$ cat src/rtl/byte_decode_seq.sv
// byte_decode_seq: streaming ByteDecode_d for ML-KEM.
// Unpacks 32*d input bytes LSB-first into 256 d-bit coefficients through a
// 20-bit bit accumulator. For d = 12 each coefficient is reduced mod Q.
//
// Ports:
//   clk_i, rst_ni        clock, asynchronous active-low reset
//   start_i, d_i         job start (sampled in IDLE) and bits per coefficient
//   busy_o, done_o       job in progress / one-cycle completion pulse
//   err_o                one-cycle pulse on start with illegal d_i (0 or >12)
//   byte_valid_i/byte_i/byte_ready_o   byte input handshake
//   coef_valid_o/coef_o/coef_idx_o/coef_ready_i   coefficient output handshake
module byte_decode_seq #(
  parameter int unsigned Q      = 3329,
  parameter int unsigned N_COEF = 256
) (
  input  logic        clk_i,
  input  logic        rst_ni,
  input  logic        start_i,
  input  logic [3:0]  d_i,
  output logic        busy_o,
  output logic        done_o,
  output logic        err_o,
  input  logic        byte_valid_i,
  input  logic [7:0]  byte_i,
  output logic        byte_ready_o,
  output logic        coef_valid_o,
  output logic [11:0] coef_o,
  output logic [7:0]  coef_idx_o,
  input  logic        coef_ready_i
);

  typedef enum logic [1:0] {S_IDLE, S_RUN, S_DONE} state_t;

  localparam logic [11:0] QV       = 12'(Q);
  localparam logic [7:0]  LAST_IDX = 8'(N_COEF - 1);

  state_t      state_q, state_d;
  logic [3:0]  d_q;
  logic [19:0] acc_q;
  logic [4:0]  bcnt_q;
  logic [8:0]  bytes_in_q;
  logic [7:0]  emit_cnt_q;
  logic [11:0] coef_q;
  logic [7:0]  idx_q;
  logic        cvalid_q;
  logic        err_q;

  logic        d_ok, start_ok, run;
  logic [4:0]  d5;
  logic [8:0]  byte_lim;
  logic        byte_acc, emit, hs;
  logic [19:0] byte_shift;
  logic [11:0] mask, raw, coef_red;

  assign d_ok     = (d_i != 4'd0) && (d_i <= 4'd12);
  assign start_ok = (state_q == S_IDLE) && start_i && d_ok;
  assign run      = (state_q == S_RUN);
  assign d5       = {1'b0, d_q};
  assign byte_lim = {d_q, 5'b0};

  assign byte_ready_o = run && (bcnt_q < d5) && (bytes_in_q < byte_lim);
  assign byte_acc     = byte_valid_i && byte_ready_o;
  // A stalled output blocks the next emit, which in turn keeps bcnt >= d and
  // so holds off byte intake: accept and emit can never coincide.
  assign emit         = run && (bcnt_q >= d5) && (!cvalid_q || coef_ready_i);
  assign hs           = cvalid_q && coef_ready_i;

  // bcnt < d <= 12 on accept, so the byte lands within acc[19:0].
  assign byte_shift = {12'b0, byte_i} << bcnt_q;
  assign mask       = 12'((13'd1 << d_q) - 13'd1);
  assign raw        = acc_q[11:0] & mask;
  assign coef_red   = ((d_q == 4'd12) && (raw >= QV)) ? raw - QV : raw;

  always_ff @(posedge clk_i or negedge rst_ni) begin
    if (!rst_ni) state_q <= S_IDLE;
    else         state_q <= state_d;
  end

  always_comb begin
    state_d = state_q;
    busy_o  = 1'b0;
    done_o  = 1'b0;
    unique case (state_q)
      S_IDLE: if (start_ok) state_d = S_RUN;
      S_RUN: begin
        busy_o = 1'b1;
        if (hs && (idx_q == LAST_IDX)) state_d = S_DONE;
      end
      S_DONE: begin
        done_o  = 1'b1;
        state_d = S_IDLE;
      end
      default: state_d = S_IDLE;
    endcase
  end

  always_ff @(posedge clk_i or negedge rst_ni) begin
    if (!rst_ni) begin
      d_q        <= '0;
      acc_q      <= '0;
      bcnt_q     <= '0;
      bytes_in_q <= '0;
      emit_cnt_q <= '0;
      coef_q     <= '0;
      idx_q      <= '0;
      cvalid_q   <= 1'b0;
      err_q      <= 1'b0;
    end else begin
      err_q <= (state_q == S_IDLE) && start_i && !d_ok;
      if (start_ok) begin
        d_q        <= d_i;
        acc_q      <= '0;
        bcnt_q     <= '0;
        bytes_in_q <= '0;
        emit_cnt_q <= '0;
      end else if (run) begin
        if (byte_acc) begin
          acc_q      <= acc_q | byte_shift;
          bcnt_q     <= bcnt_q + 5'd8;
          bytes_in_q <= bytes_in_q + 9'd1;
        end
        if (emit) begin
          coef_q     <= coef_red;
          idx_q      <= emit_cnt_q;
          emit_cnt_q <= emit_cnt_q + 8'd1;
          acc_q      <= acc_q >> d_q;
          bcnt_q     <= bcnt_q - d5;
          cvalid_q   <= 1'b1;
        end else if (hs) begin
          cvalid_q   <= 1'b0;
        end
      end
    end
  end

  assign err_o        = err_q;
  assign coef_valid_o = cvalid_q;
  assign coef_o       = coef_q;
  assign coef_idx_o   = idx_q;

endmodule

$ cat config.mk
export PLATFORM = ihp-sg13g2
export DESIGN_NAME = byte_decode_seq
export DESIGN_NICKNAME = d
export VERILOG_FILES = /design/src/rtl/byte_decode_seq.sv
export SDC_FILE = /design/constraint.sdc
export NUM_CORES = 1
export LEC_CHECK = 0
export BUFFER_PORTS_ARGS = -buffer_cell sg13g2_buf_2
export CAP_MARGIN = 20
export CORE_ASPECT_RATIO = 2
export CORE_UTILIZATION = 41
export CTS_BUF_LIST = sg13g2_buf_4
export DETAILED_ROUTE_END_ITERATION = 10
export PLACE_DENSITY_LB_ADDON = 0.1
export SLEW_MARGIN = 10
export SYNTH_ARGS = -nofsm -noshare
export SYNTH_HDL_FRONTEND = slang
export SYNTH_SLANG_ARGS = --single-unit
$ cat constraint.sdc
create_clock -name clk_i -period 2.9 [get_ports clk_i]
set_input_delay 0.435 -clock clk_i [delete_from_list [all_inputs] [get_ports clk_i]]
set_output_delay 0.435 -clock clk_i [all_outputs]
set_load 0.03 [all_outputs]
$ cat ihp-sg13g2_excerpts/config.mk
# From ihp-sg13g2/config.mk (excerpt)
# The design's config.mk overrides what is set with ?=.
export DONT_USE_CELLS += \
sg13g2_lgcp_1 \
sg13g2_sighold \
sg13g2_slgcp_1 \
sg13g2_dfrbp_2
export MIN_ROUTING_LAYER    ?= Metal2
export MAX_ROUTING_LAYER    ?= Metal5
$ cat ihp-sg13g2_excerpts/tech.lef
# From ihp-sg13g2/lef/sg13g2_tech.lef (excerpt)
LAYER Metal1
  TYPE ROUTING ;
  DIRECTION HORIZONTAL ;
  PITCH 0.42 ;
  WIDTH 0.16 ;
END Metal1
LAYER Metal2
  TYPE ROUTING ;
  DIRECTION VERTICAL ;
  PITCH 0.48 ;
  WIDTH 0.20 ;
END Metal2
LAYER Metal3
  TYPE ROUTING ;
  DIRECTION HORIZONTAL ;
  PITCH 0.42 ;
  WIDTH 0.20 ;
END Metal3
LAYER Metal4
  TYPE ROUTING ;
  DIRECTION VERTICAL ;
  PITCH 0.48 ;
  WIDTH 0.20 ;
END Metal4
LAYER Metal5
  TYPE ROUTING ;
  DIRECTION HORIZONTAL ;
  PITCH 0.42 ;
  WIDTH 0.20 ;
END Metal5
# From ihp-sg13g2/lef/sg13g2_stdcell.lef (excerpt)
SITE CoreSite
  CLASS CORE ;
  SIZE 0.48 BY 3.78 ;
END CoreSite
$ cat ihp-sg13g2_excerpts/setRC.tcl
# From ihp-sg13g2/setRC.tcl (excerpt)
# kohm/um and pF/um, for estimates until the routed wires are extracted.
set_layer_rc -layer Metal2 -resistance 2.53519E-03 -capacitance 1.69121E-04
set_layer_rc -layer Metal3 -resistance 1.54329E-03 -capacitance 1.82832E-04
set_layer_rc -layer Metal4 -resistance 6.31424E-04 -capacitance 1.66454E-04
set_layer_rc -layer Metal5 -resistance 6.84051E-04 -capacitance 8.57431E-05
set_wire_rc -signal -resistance 2.07259E-03 -capacitance 1.73072E-04
set_wire_rc -clock -resistance 2.48603E-03 -capacitance 1.44812E-04
$ cat ihp-sg13g2_excerpts/cells.lib
/* An excerpt, not the whole library; the values are those that the flow read. Cells: for some kinds
   of gate, the type with the most total area after synthesis of run 1. Some cells of the worst
   setup path after layout of run 1 are included. Some of that path's arcs have their delay table,
   in full. Where several tables fit an arc's edges, the slowest sets its delay; tables that set no
   delay on this path are left out. The other tables are samples, cut to their first index points.
   Everything else is left out. */
/* ihp-sg13g2/lib/sg13g2_stdcell_typ_1p20V_25C.lib */
library (sg13g2_stdcell_typ_1p20V_25C) {
  delay_model : table_lookup;
  capacitive_load_unit (1,pf);
  leakage_power_unit : "1pW";
  time_unit : "1ns";
  voltage_unit : "1V";
  nom_temperature : 25;
  nom_voltage : 1.2;
  operating_conditions (sg13g2_stdcell_typ_1p20V_25C) {
    process : 1;
    temperature : 25;
    voltage : 1.2;
  }
  lu_table_template (TIMING_DELAY_7x7ds1) {
    variable_1 : input_net_transition;
    variable_2 : total_output_net_capacitance;
  }
  power_lut_template (passive_POWER_7x1ds1) {
    variable_1 : input_transition_time;
  }
  cell (sg13g2_a221oi_1) {
    area : 14.5152;
    pin (Y) {
      direction : "output";
      function : "!((A1*A2)+(B1*B2)+C1)";
      timing () {
        related_pin : "B1";
        timing_sense : negative_unate;
        timing_type : combinational;
        when : "(A1 * !A2 * B2 * !C1)";
        cell_rise (TIMING_DELAY_7x7ds1) {
          index_1 ("0.0186, 0.0966, 0.174, 0.3294, 0.6408, 1.263, 2.5074");
          index_2 ("0.001, 0.0234, 0.039, 0.0648, 0.108, 0.18, 0.3");
          values ( \
            "0.0954356, 0.296232, 0.433787, 0.660945, 1.04095, 1.67418, 2.72955", \
            "0.122105, 0.32595, 0.464102, 0.691878, 1.0722, 1.70558, 2.76193", \
            "0.141586, 0.351917, 0.490416, 0.718543, 1.0994, 1.73289, 2.78956", \
            "0.169938, 0.40228, 0.54362, 0.772564, 1.15366, 1.78748, 2.84372", \
            "0.207464, 0.48954, 0.64349, 0.881386, 1.26593, 1.90095, 2.95675", \
            "0.254606, 0.618826, 0.801697, 1.06937, 1.4767, 2.12261, 3.17955", \
            "0.323366, 0.80188, 1.03714, 1.36095, 1.83484, 2.5348, 3.6255" \
          );
        }
      }
    }
    pin (A1) {
      direction : "input";
      capacitance : 0.00296655;
    }
    pin (A2) {
      direction : "input";
      capacitance : 0.00300247;
    }
    pin (B1) {
      direction : "input";
      capacitance : 0.00292453;
    }
    pin (B2) {
      direction : "input";
      capacitance : 0.00302059;
    }
    pin (C1) {
      direction : "input";
      capacitance : 0.0028559;
    }
  }
  cell (sg13g2_and2_1) {
    area : 9.072;
    pin (X) {
      direction : "output";
      function : "(A*B)";
      timing () {
        related_pin : "B";
        timing_sense : positive_unate;
        timing_type : combinational;
        cell_fall (TIMING_DELAY_7x7ds1) {
          index_1 ("0.0186, 0.0966, 0.174, 0.3294, 0.6408, 1.263, 2.5074");
          index_2 ("0.001, 0.0234, 0.039, 0.0648, 0.108, 0.18, 0.3");
          values ( \
            "0.0614448, 0.117965, 0.153018, 0.210706, 0.306659, 0.466508, 0.732921", \
            "0.0973659, 0.155017, 0.190214, 0.247848, 0.344, 0.503835, 0.770086", \
            "0.120862, 0.179861, 0.215178, 0.272913, 0.36892, 0.528953, 0.795142", \
            "0.154212, 0.216689, 0.252002, 0.309939, 0.406068, 0.566132, 0.832455", \
            "0.199945, 0.269128, 0.304506, 0.362277, 0.458214, 0.618285, 0.88465", \
            "0.256306, 0.336777, 0.373573, 0.431159, 0.526749, 0.68673, 0.952606", \
            "0.325908, 0.424188, 0.463893, 0.524454, 0.62005, 0.77953, 1.04597" \
          );
        }
      }
    }
    pin (A) {
      direction : "input";
      capacitance : 0.00254256;
    }
    pin (B) {
      direction : "input";
      capacitance : 0.00253612;
    }
  }
  cell (sg13g2_dfrbpq_1) {
    area : 48.9888;
    cell_leakage_power : 510.516;
    pin (Q) {
      direction : "output";
      function : "IQ";
    }
    pin (CLK) {
      direction : "input";
      capacitance : 0.00276968;
      internal_power () {
        rise_power (passive_POWER_7x1ds1) {
          index_1 ("0.0186, 0.0966, 0.174");
          values ( \
            "0.0110468, 0.0106605, 0.0106869" \
          );
        }
      }
    }
    pin (D) {
      direction : "input";
      capacitance : 0.00141962;
    }
    pin (RESET_B) {
      direction : "input";
      capacitance : 0.00508666;
    }
    ff (IQ,IQN) {
      clear : "RESET_B'";
      clocked_on : "CLK";
      next_state : "D";
    }
  }
  cell (sg13g2_mux2_1) {
    area : 18.144;
    cell_leakage_power : 246.339;
    pin (X) {
      direction : "output";
      function : "(!S*A0)+(S*A1)";
    }
    pin (A0) {
      direction : "input";
      capacitance : 0.00278055;
    }
    pin (A1) {
      direction : "input";
      capacitance : 0.00288461;
    }
    pin (S) {
      direction : "input";
      capacitance : 0.00505031;
    }
  }
  cell (sg13g2_o21ai_1) {
    area : 9.072;
    cell_leakage_power : 126.64;
    pin (Y) {
      direction : "output";
      function : "!((A1+A2)*B1)";
      timing () {
        related_pin : "A2";
        timing_sense : negative_unate;
        timing_type : combinational;
        cell_rise (TIMING_DELAY_7x7ds1) {
          index_1 ("0.0186, 0.0966, 0.174, 0.3294, 0.6408, 1.263, 2.5074");
          index_2 ("0.001, 0.0234, 0.039, 0.0648, 0.108, 0.18, 0.3");
          values ( \
            "0.0584838, 0.216364, 0.323736, 0.501108, 0.797254, 1.29094, 2.11355", \
            "0.0878974, 0.251992, 0.359716, 0.537206, 0.834034, 1.32767, 2.1505", \
            "0.108542, 0.286795, 0.394957, 0.572486, 0.869307, 1.3633, 2.186", \
            "0.138326, 0.351492, 0.466028, 0.646014, 0.942668, 1.43697, 2.25916", \
            "0.182284, 0.454787, 0.590403, 0.787454, 1.09313, 1.58775, 2.4096", \
            "0.246029, 0.602823, 0.773941, 1.01491, 1.36082, 1.8818, 2.7062", \
            "0.341258, 0.812032, 1.03885, 1.34698, 1.78162, 2.39048, 3.28783" \
          );
        }
      }
    }
    pin (A1) {
      direction : "input";
      capacitance : 0.00337155;
    }
    pin (A2) {
      direction : "input";
      capacitance : 0.0033406;
    }
    pin (B1) {
      direction : "input";
      capacitance : 0.00320963;
    }
  }
}
# After elaboration in Yosys (flattened, before gate mapping)

Cells that the tools add are included.

Word-level logic and storage cells: 83
Output and inout bits: 25
Bits in registers: 70

Eq/ne operators: 6
Multiplexer cells: 22
Magnitude comparators: 5
Add/subtract/negate cells: 6
Reduce and logical (&&, ||, !) cells: 28
Shift-type cells: 3
Bitwise operators: 3

Operators with widths:

| operator                                                              | count |
|---|---|
| 20-bit two-way mux                                                    | 4 |
| 9-bit two-way mux                                                     | 3 |
| 8-bit two-way mux                                                     | 3 |
| 5-bit two-way mux                                                     | 4 |
| 20-bit bitwise OR                                                     | 1 |
| 8-bit by 5-bit << shifter with 20-bit output                          | 1 |
| 20-bit by 4-bit >> shifter with 20-bit output                         | 1 |
| 12-bit bitwise AND                                                    | 1 |
| 12-bit >= comparator (second input constant)                          | 1 |
| 1-bit logical AND                                                     | 12 |
| 12-bit two-way mux                                                    | 1 |
| 1-bit by 4-bit << shifter with 12-bit output (first input constant)   | 1 |
| 12-bit by 1-bit subtractor with 12-bit output (second input constant) | 1 |
| 12-bit subtractor (second input constant)                             | 1 |
| 9-bit by 1-bit adder with 9-bit output (second input constant)        | 1 |
| 9-bit less-than comparator                                            | 1 |
| 8-bit by 1-bit adder with 8-bit output (second input constant)        | 1 |
| 8-bit equality test (second input constant)                           | 1 |
| 2-bit AND reduction                                                   | 4 |
| 2-bit nonzero test                                                    | 4 |
| 3-bit AND reduction                                                   | 2 |
| 5-bit by 4-bit adder with 5-bit output (second input constant)        | 1 |
| 5-bit by 4-bit >= comparator with 1-bit output                        | 1 |
| 5-bit by 4-bit less-than comparator with 1-bit output                 | 1 |
| 16 further kinds                                                      | 21 |

# Logic depth before layout (Yosys ltp)

Gate-level depths: netlist of run 1.

Depth after elaboration: 8
Gate-level depth with buffers: 10
Gate-level depth less buffers: 6

# Least setup slack after synthesis of run 1

Ideal clock, no wire load.

Path type: reg-to-output
Start point: reg d_q[2]
End point: out byte_ready_o
Path slack: 1.320 ns
Cell stages (with the launch flop): 10
Data arrival time: 1.145 ns
Data required time: 2.465 ns
Cells stage by stage: dfrbpq_1 -> buf_4 -> buf_8 -> inv_1 -> buf_1 -> buf_1 -> a22oi_1 -> o21ai_1 -> a21oi_1 -> and2_1

Longest elaborated chain between the ends: 3
Elaborated cells on any way between the ends: 4
Classes of those cells: order compare (2); reduce/logical (2)

RTL lines:

| element                                                                            | line | RTL |
|---|---|---|
| from (decl)                                                                        | 38   | `logic [3:0] d_q;` |
| from (signal assigned)                                                             | 111  | `d_q <= d_i;` |
| parallel branches: the longest is 2 deep, another holds 9-bit less-than comparator | --   |  |
| 1-bit logical AND (*)                                                              | 61   | `assign byte_ready_o = run && (bcnt_q < d5) && (bytes_in_q < byte_lim);` |
| to (decl)                                                                          | 25   | `output logic byte_ready_o,` |

Every way passes the cells marked *.

# Final worst setup path of run 1

Start point: reg d_q[1]
End point: reg acc_q[3]

Longest elaborated chain between the ends: 6
Elaborated cells on any way between the ends: 14
Classes of those cells: order compare (3); shift (1); mux (3); reduce/logical (7)

RTL lines:

| element                                                                            | line | RTL |
|---|---|---|
| parallel branches: the longest is 6 deep, another holds 9-bit less-than comparator | --   |  |
| to (signal assigned)                                                               | 118  | `acc_q <= acc_q \| byte_shift;` |
| to (signal assigned)                                                               | 126  | `acc_q <= acc_q >> d_q;` |
| to (decl)                                                                          | 39   | `logic [19:0] acc_q;` |

Parallel ways; which one is timed is not known. The select of a mux whose other input is x is not followed.
A chain may end at the register's enable or synchronous reset.

# The excerpt's cells in the synthesized netlist of run 1

Cells by type:

| library cell     | count | total area (um2) |
|---|---|---|
| dfrbpq_1         | 70    | 3429.2 |
| mux2_1           | 56    | 1016.1 |
| o21ai_1          | 61    | 553.4 |
| a221oi_1         | 17    | 246.8 |
| and2_1           | 22    | 199.6 |
| other types (30) | 395   | 4121.7 |
| total            | 621   | 9566.7 |

# Worst setup path after layout of run 1, arc by arc

Extracted parasitics: loads include the wires, and delays are computed at the effective capacitance, not at the whole load.

Path type: reg-to-reg
Clock arrival at the launching flip-flop: 0.2945 ns

Arc by arc:

| library cell | arc    | transitions | wire delay to the input (ns) | input transition (ns) | fanout | output load (pF) | arc delay (ns) |
|---|---|---|---|---|---|---|---|
| dfrbpq_1     | CLK->Q | rise->rise  | 0.0000                       | 0.0431                | 7      | 0.0391           | 0.2767 |
| buf_1        | A->X   | rise->rise  | 0.0004                       | 0.1634                | 7      | 0.0306           | 0.1876 |
| nand3b_1     | C->Y   | rise->fall  | 0.0002                       | 0.1308                | 3      | 0.0119           | 0.1636 |
| and2_1       | B->X   | fall->fall  | 0.0001                       | 0.1267                | 3      | 0.0119           | 0.1346 |
| a221oi_1     | B1->Y  | fall->rise  | 0.0001                       | 0.0480                | 3      | 0.0210           | 0.2854 |
| buf_1        | A->X   | rise->rise  | 0.0004                       | 0.3183                | 6      | 0.0299           | 0.2181 |
| or2_1        | A->X   | rise->rise  | 0.0006                       | 0.1290                | 6      | 0.0339           | 0.1994 |
| buf_1        | A->X   | rise->rise  | 0.0003                       | 0.1434                | 8      | 0.0535           | 0.2458 |
| a21oi_1      | A2->Y  | rise->fall  | 0.0006                       | 0.2224                | 1      | 0.0042           | 0.1177 |
| o21ai_1      | A2->Y  | fall->rise  | 0.0000                       | 0.0709                | 1      | 0.0133           | 0.1669 |

Data arrival time: 2.2935 ns
Data required time: 3.0383 ns
Path slack: 0.7449 ns

==> summary.md, run 1 <==
| Metric | Value |
|---|---|
| Failing checks | `fanout limit` |
| Synth warn | `1` |
| Syn_area_per_cell | `15.41 sq um` |
| Fin worst setup slack | `0.7449 ns` |
| Antenna diodes | `0` |
| Commonest non-fill, non-tap cells in the layout | `dfrbpq_1, buf_1, o21ai_1, mux2_1, nor2_1` |
| Final Hold Vio Count | `0` |
| Boundary pin count | `42` |
| Resized cells post-CTS | `0` |
| RR Startpoint | `d_q[1]$_DFFE_PN0P_` |
| Vias in the first global route | `4865` |
| Largest net degree at the start of global routing | `17` |
| 1st-iter DRT viols | `551` |
| Post-route ant nets | `0` |
| Final WL | `22.41 mm` |
| Final min period | `2.155 ns` |
| Register area share after synthesis | `0.3585` |
| Power Density | `567.3 nW/um^2` |
| Clock Latency Late Sink | `0.30 ns` |
| Post-route setup TNS | `0 ns` |
| Mux cell area share after synthesis | `0.1660` |
| CTS tree | `done` |
| Remaining DRCs | `0` |
| Fmax | `464.0 MHz` |
| Status | `complete, but fails checks` |
| Tap cells | `0` |
| Area added between synthesis and finish | `5.993%` |
| Reg2Reg Depth | `9` |
| XOR/XNOR share of the synthesized area | `0.01821` |
| # clock sinks | `70` |
| Die height | `251.0 um` |
| Layout cell share with drive strength beyond 1 | `0.09571` |
| IO buf count | `41` |
| Dpl ws | `0.7931 ns` |
| GRT Util Overall | `0.08669` |
| Capturing point of the worst reg2reg path | `acc_q[3]$_DFFE_PN0P_` |
| CP Data Arrival Time | `2.29 ns` |
| R2r setup slk | `0.74 ns` |
| Total CTS buffers | `17` |
| Full die area | `35900 sq um` |
| RSZ-0062 raised after global routing | `no` |
| Via count | `5085` |
| Fin crit share | `0.7431` |
| Maxcap violations | `0` |
| Largest family of logic cells by synthesized area | `simple AND/OR/NAND/NOR gates` |
| VDD IR-drop max | `4.501 mV` |
| Core area | `22760 sq um` |
| DP HPWL | `17.89 mm` |
| Die width | `143.0 um` |
| Worst Path Max Fanout | `8` |
| First-pass GRT wire length | `34.43 mm` |
| CTS HTree Levels | `4` |
| Max_slew headroom | `0.8600` |
| Register bit total from synthesis | `70` |
| Synthesized area | `9567 sq um` |
| CTS Hold Buffers Added | `0` |
| Class of the worst hold path | `reg -> reg` |
| Main synth FF type | `dfrbpq_1` |
| Setup Skew | `0.008899 ns` |
| Pins Over Slew Limit | `0` |
| Grt ovf | `0` |
| Final setup violation count | `0` |
| Simple-Gate Fraction of Synth Area | `0.2301` |
| Worst-Margin Slew | `0.3511 ns` |
| Core Rows | `56` |
| RePlAce Congestion | `0.5627` |
| Critical Path End | `acc_q[3]$_DFFE_PN0P_` |
| Initial antenna violation count | `0` |
| Synth Net Count | `638` |
| Crit path launch type | `register` |
| Worst setup EP type | `register` |
| Reg clk slew, reported paths | `0.05 ns` |
| Pleak | `0.8259 uW` |
| CP Class | `reg -> reg` |
| Unique masters post-synth | `35` |
| Layout Nets | `709` |
| Max-fanout violation count | `1` |
| Setup Buffers After CTS | `0` |
| CP startpoint | `d_q[1]$_DFFE_PN0P_` |
| Starting Density | `0.4204` |
| CTS root buf | `buf_4` |
| WP data required | `3.04 ns` |
| Per-cell routed wire length | `32.01 um` |
| Synthesized instance count | `621` |
| Vias per std cell | `7.264` |
| Compound-Gate Fraction of Synth Area | `0.1469` |
| CTS Buffer Depth | `2` |
| Drt pass-1 iters | `4` |
-- critical path: stages, from the launching register on --
cell and delay, ns:
dfrbpq_1 0.28, buf_1 0.19, nand3b_1 0.16, and2_1 0.13, a221oi_1 0.29, buf_1 0.22
or2_1 0.20, buf_1 0.25, a21oi_1 0.12, o21ai_1 0.17
-- area by class of cell --
| cell class | count | area [sq um] |
|---|---|---|
| Fill cell | 1419 | 12620 |
| Multi-Input combinational cell | 463 | 5369 |
| Sequential cell | 70 | 3429 |
| Timing Repair Buffer | 111 | 880.0 |
| Clock buffer | 17 | 246.8 |
| Inverter | 29 | 161.5 |
| Clock inverter | 10 | 54.43 |
-- cells in the mapped netlist, types with 3 or more instances --
| library cell | number | area [sq um] |
|---|---|---|
| o21ai_1 | 61 | 553.4 |
| xnor2_1 | 9 | 130.6 |
| or4_1 | 6 | 87.09 |
| inv_1 | 27 | 147.0 |
| nor4_2 | 4 | 87.09 |
| mux2_1 | 56 | 1016 |
| buf_8 | 5 | 117.9 |
| buf_2 | 18 | 163.3 |
| nand2_1 | 47 | 341.1 |
| nand4_1 | 14 | 152.4 |
| buf_4 | 9 | 130.6 |
| nor2_1 | 51 | 370.1 |
| mux4_1 | 15 | 571.5 |
| dfrbpq_1 | 70 | 3429 |
| buf_1 | 27 | 196.0 |
| or2_1 | 9 | 81.65 |
| nor4_1 | 7 | 76.20 |
| nand3_1 | 35 | 317.5 |
| nand2b_1 | 10 | 90.72 |
| a22oi_1 | 16 | 173.6 |
| nor3_1 | 14 | 127.0 |
| nand3b_1 | 3 | 38.10 |
| and2_1 | 22 | 199.6 |
| a221oi_1 | 17 | 246.8 |
| a21oi_1 | 28 | 254.0 |
| nor2b_1 | 14 | 127.0 |
| a21o_1 | 14 | 177.8 |
| xor2_1 | 3 | 43.55 |
-- routing by layer --
| metal | wire (um) | part of all wire | vias up | track usage |
|---|---|---|---|---|
| Metal2 | 12030 | 0.54 | 2406 | 0.2398 |
| Metal3 | 8285 | 0.37 | 235 | 0.1099 |
| Metal4 | 2085 | 0.093 | 4 | 0.01142 |
| Metal5 | 7 | 0.00031 | - | 0 |
| Metal1 | - | - | 2440 | - |
-- registers in the layout, summed over array words and instances (netlist names), 2 cells and up --
register and cells:
bcnt_q 5, bytes_in_q 9, coef_idx_o 8, d_q 4
state_q 2, coef_o 12, emit_cnt_q 8, acc_q 20
-- per-stage QoR --
step                  util  hold slack [ns]  total power [uW]  cells  cell area, sq um
finish              0.4456           0.2831              5753    700             10140
CTS                 0.4456           0.2786              5739    700             10140
global placement    0.4323           0.2709              5237    673              9839
detailed placement  0.4323           0.2749              5245    673              9839
floorplan                -           0.2826              4560    621              9567
global route        0.4456           0.2608              6137    700             10140
-- cells by family after synthesis --
group,after synthesis
muxes,71
buffers and inverters,88
xor gates and xnor gates,12
AOI/OAI and AO/OA,136
and+or+nand+nor,244
DFF,70
-- worst min path at each step --
stage                              start                         to  slack, ns  depth (start not counted)
2_1_floorplan  emit_cnt_q[4]$_DFFE_PN0P_  emit_cnt_q[4]$_DFFE_PN0P_       0.28                          1
3_3_place_gp       coef_o[6]$_DFFE_PN0P_      coef_o[6]$_DFFE_PN0P_       0.27                          2
3_5_place_dp       coef_o[0]$_DFFE_PN0P_      coef_o[0]$_DFFE_PN0P_       0.27                          2
4_1_cts                           d_i[3]         d_q[3]$_DFFE_PN0P_       0.28                          3
5_1_grt                           d_i[3]         d_q[3]$_DFFE_PN0P_       0.26                          3
6_report           coef_o[0]$_DFFE_PN0P_      coef_o[0]$_DFFE_PN0P_       0.28                          2
-- report_power, final --
| group | internal (uW) | total (uW) | switching, uW |
|---|---|---|---|
| Combinational | 1320 | 3140 | 1820 |
| Clock | 224 | 483 | 259 |
| Sequential | 1850 | 2130 | 283 |
No activity file was read; power rests on OpenSTA's default activity.
==> inputs of run 2 (changes only) <==
==> constraint.sdc (replaced) <==
create_clock -name clk_i -period 1.8 [get_ports clk_i]
set_input_delay 0.27 -clock clk_i [delete_from_list [all_inputs] [get_ports clk_i]]
set_output_delay 0.27 -clock clk_i [all_outputs]
set_load 0.03 [all_outputs]
==> summary.md, run 2 (synthesized netlist as in run 1, its figures left out) <==
| Metric | Value |
|---|---|
| Die width | `143.0 um` |
| Total power | `9545 uW` |
| Drt pass-1 iters | `5` |
| Initial antenna violation count | `0` |
| CP Class | `reg -> out` |
| Pleak | `0.8062 uW` |
| Largest net degree at the start of global routing | `17` |
| Setup Skew | `0.01217 ns` |
| Via count | `5070` |
| Area added between synthesis and finish | `10.05%` |
| Starting Density | `0.4204` |
| Vias per std cell | `6.898` |
| Worst setup EP type | `output pin` |
| Reg clk slew, reported paths | `0.05 ns` |
| Remaining DRCs | `0` |
| Crit-path cells | `nor2b_2 > o21ai_1 > a221oi_1 > o21ai_1 > a21oi_1 > and2_1 > buf_8` |
| Max-fanout violation count | `1` |
| Slowest cell on the critical path | `dfrbpq_2` |
| IO buf count | `41` |
| Layout Nets | `744` |
| RSZ-0062 raised after global routing | `yes` |
| CP bufs+invs | `1` |
| Post-route ant nets | `0` |
| Total CTS buffers | `17` |
| Largest register FFs | `20` |
| Final min period | `1.735 ns` |
| Pins Over Slew Limit | `0` |
| Placed cells | `701` |
| Status | `complete, but fails checks` |
| Per-cell routed wire length | `30.12 um` |
| CTS HTree Levels | `4` |
| Tap cells | `0` |
| Die height | `251.0 um` |
| Final setup violation count | `0` |
| CTS Buffer Depth | `2` |
| Metal3 wire length | `8.224 mm` |
| Metal2 wire length | `12.19 mm` |
| # clock sinks | `70` |
| Crit path launch type | `register` |
| Full die area | `35900 sq um` |
| Boundary pin count | `42` |
| Commonest non-fill, non-tap cells in the layout | `buf_1, dfrbpq_1, o21ai_1, mux2_1` |
| Fmax | `576.2 MHz` |
| VDD IR-drop max | `7.596 mV` |
| CTS root buf | `buf_4` |
| 1st-iter DRT viols | `475` |
| Commonest non-fill, non-tap cell in the layout | `buf_1` |
| CTS tree | `done` |
| Clock Latency Late Sink | `0.29 ns` |
| Slowest stage delay, CP | `0.21 ns` |
| Final Hold Vio Count | `0` |
| Worst-Margin Slew | `0.3154 ns` |
| Max_slew headroom | `0.8742` |
| Class of the worst hold path | `in -> reg` |
| Power Density | `906.5 nW/um^2` |
| Grt ovf | `0` |
| Worst Path Max Fanout | `6` |
| Fin crit share | `0.9641` |
| Cell mode on critical path | `o21ai_1` |
| Layout cell share with drive strength beyond 1 | `0.1170` |
| Post-route insts no fill | `735` |
| Maxcap violations | `0` |
| CTS Hold Buffers Added | `0` |
| Antenna diodes | `0` |
| Core Rows | `56` |
| Metal4 wire len | `1.719 mm` |
| Failing checks | `fanout limit` |
| Largest register by flop count | `acc_q` |
| Vias in the first global route | `5013` |
| CP Data Arrival Time | `1.47 ns` |
| GRT Util Overall | `0.08593` |
| First-pass GRT wire length | `34.11 mm` |
| DP HPWL | `18.04 mm` |
| RePlAce Congestion | `0.5384` |
| Final WL | `22.14 mm` |
| WP data required | `1.53 ns` |
| Crit-path leading delay family | `compound AO/OA/AOI/OAI gates` |
| Core area | `22760 sq um` |
run 2: worst paths after layout:
check	cells past startpoint	start	endpoint	slack, ns
max	7	d_q[0]$_DFFE_PN0P_	byte_ready_o	0.06
min	3	d_i[2]	d_q[2]$_DFFE_PN0P_	0.17
max reg2reg	9	d_q[0]$_DFFE_PN0P_	bytes_in_q[3]$_DFFE_PN0P_	0.08
min reg2reg	2	coef_o[3]$_DFFE_PN0P_	coef_o[3]$_DFFE_PN0P_	0.28
max in group asynchronous	3	rst_ni	coef_o[5]$_DFFE_PN0P_	1.03
min in group asynchronous	1	rst_ni	state_q[1]$_DFFE_PN0P_	0.19
run 2: layer usage:
metal,up-vias,part of all wire,GRT usage
Metal5,-,0,0
Metal4,0,0.078,0.003264
Metal3,198,0.37,0.1104
Metal2,2359,0.55,0.2439
Metal1,2513,-,-
run 2: layout make-up:
cell class,instances,area (sq um)
Clock buffer,17,246.8
Inverter,29,161.5
Sequential cell,70,3431
Fill cell,1402,12230
Clock inverter,10,54.43
Timing Repair Buffer,146,1263
Multi-Input combinational cell,463,5372
run 2: stage by stage:
stage | util | setup slack, ns | TNS [ns] | hold slack, ns | cell area, sq um
floorplan | - | 0.3848 | 0 | 0.2826 | 9567
global placement | 0.4463 | 0.1559 | 0 | 0.2711 | 10160
detailed placement | 0.4463 | 0.1301 | 0 | 0.2747 | 10160
CTS | 0.4598 | 0.01058 | 0 | 0.1487 | 10470
global route | 0.4626 | -0.08135 | -0.08475 | 0.1406 | 10530
finish | 0.4626 | 0.06461 | 0 | 0.1725 | 10530
run 2: tightest hold or removal path: stages:
cell,delay [ns]
buf_2,0.07
nand2_1,0.04
o21ai_1,0.04
run 2: where the power goes:
part | internal [uW] | total [uW] | switching [uW]
Clock | 361 | 765 | 404
Sequential | 2980 | 3410 | 432
Combinational | 2400 | 5370 | 2970
run 2: timing repair:
action / CTS / global route
pin swaps: 1 / 3
gates resized for setup: 0 / 4
setup buffers: 1 / 6
endpoints found under the setup margin: 1 / 1
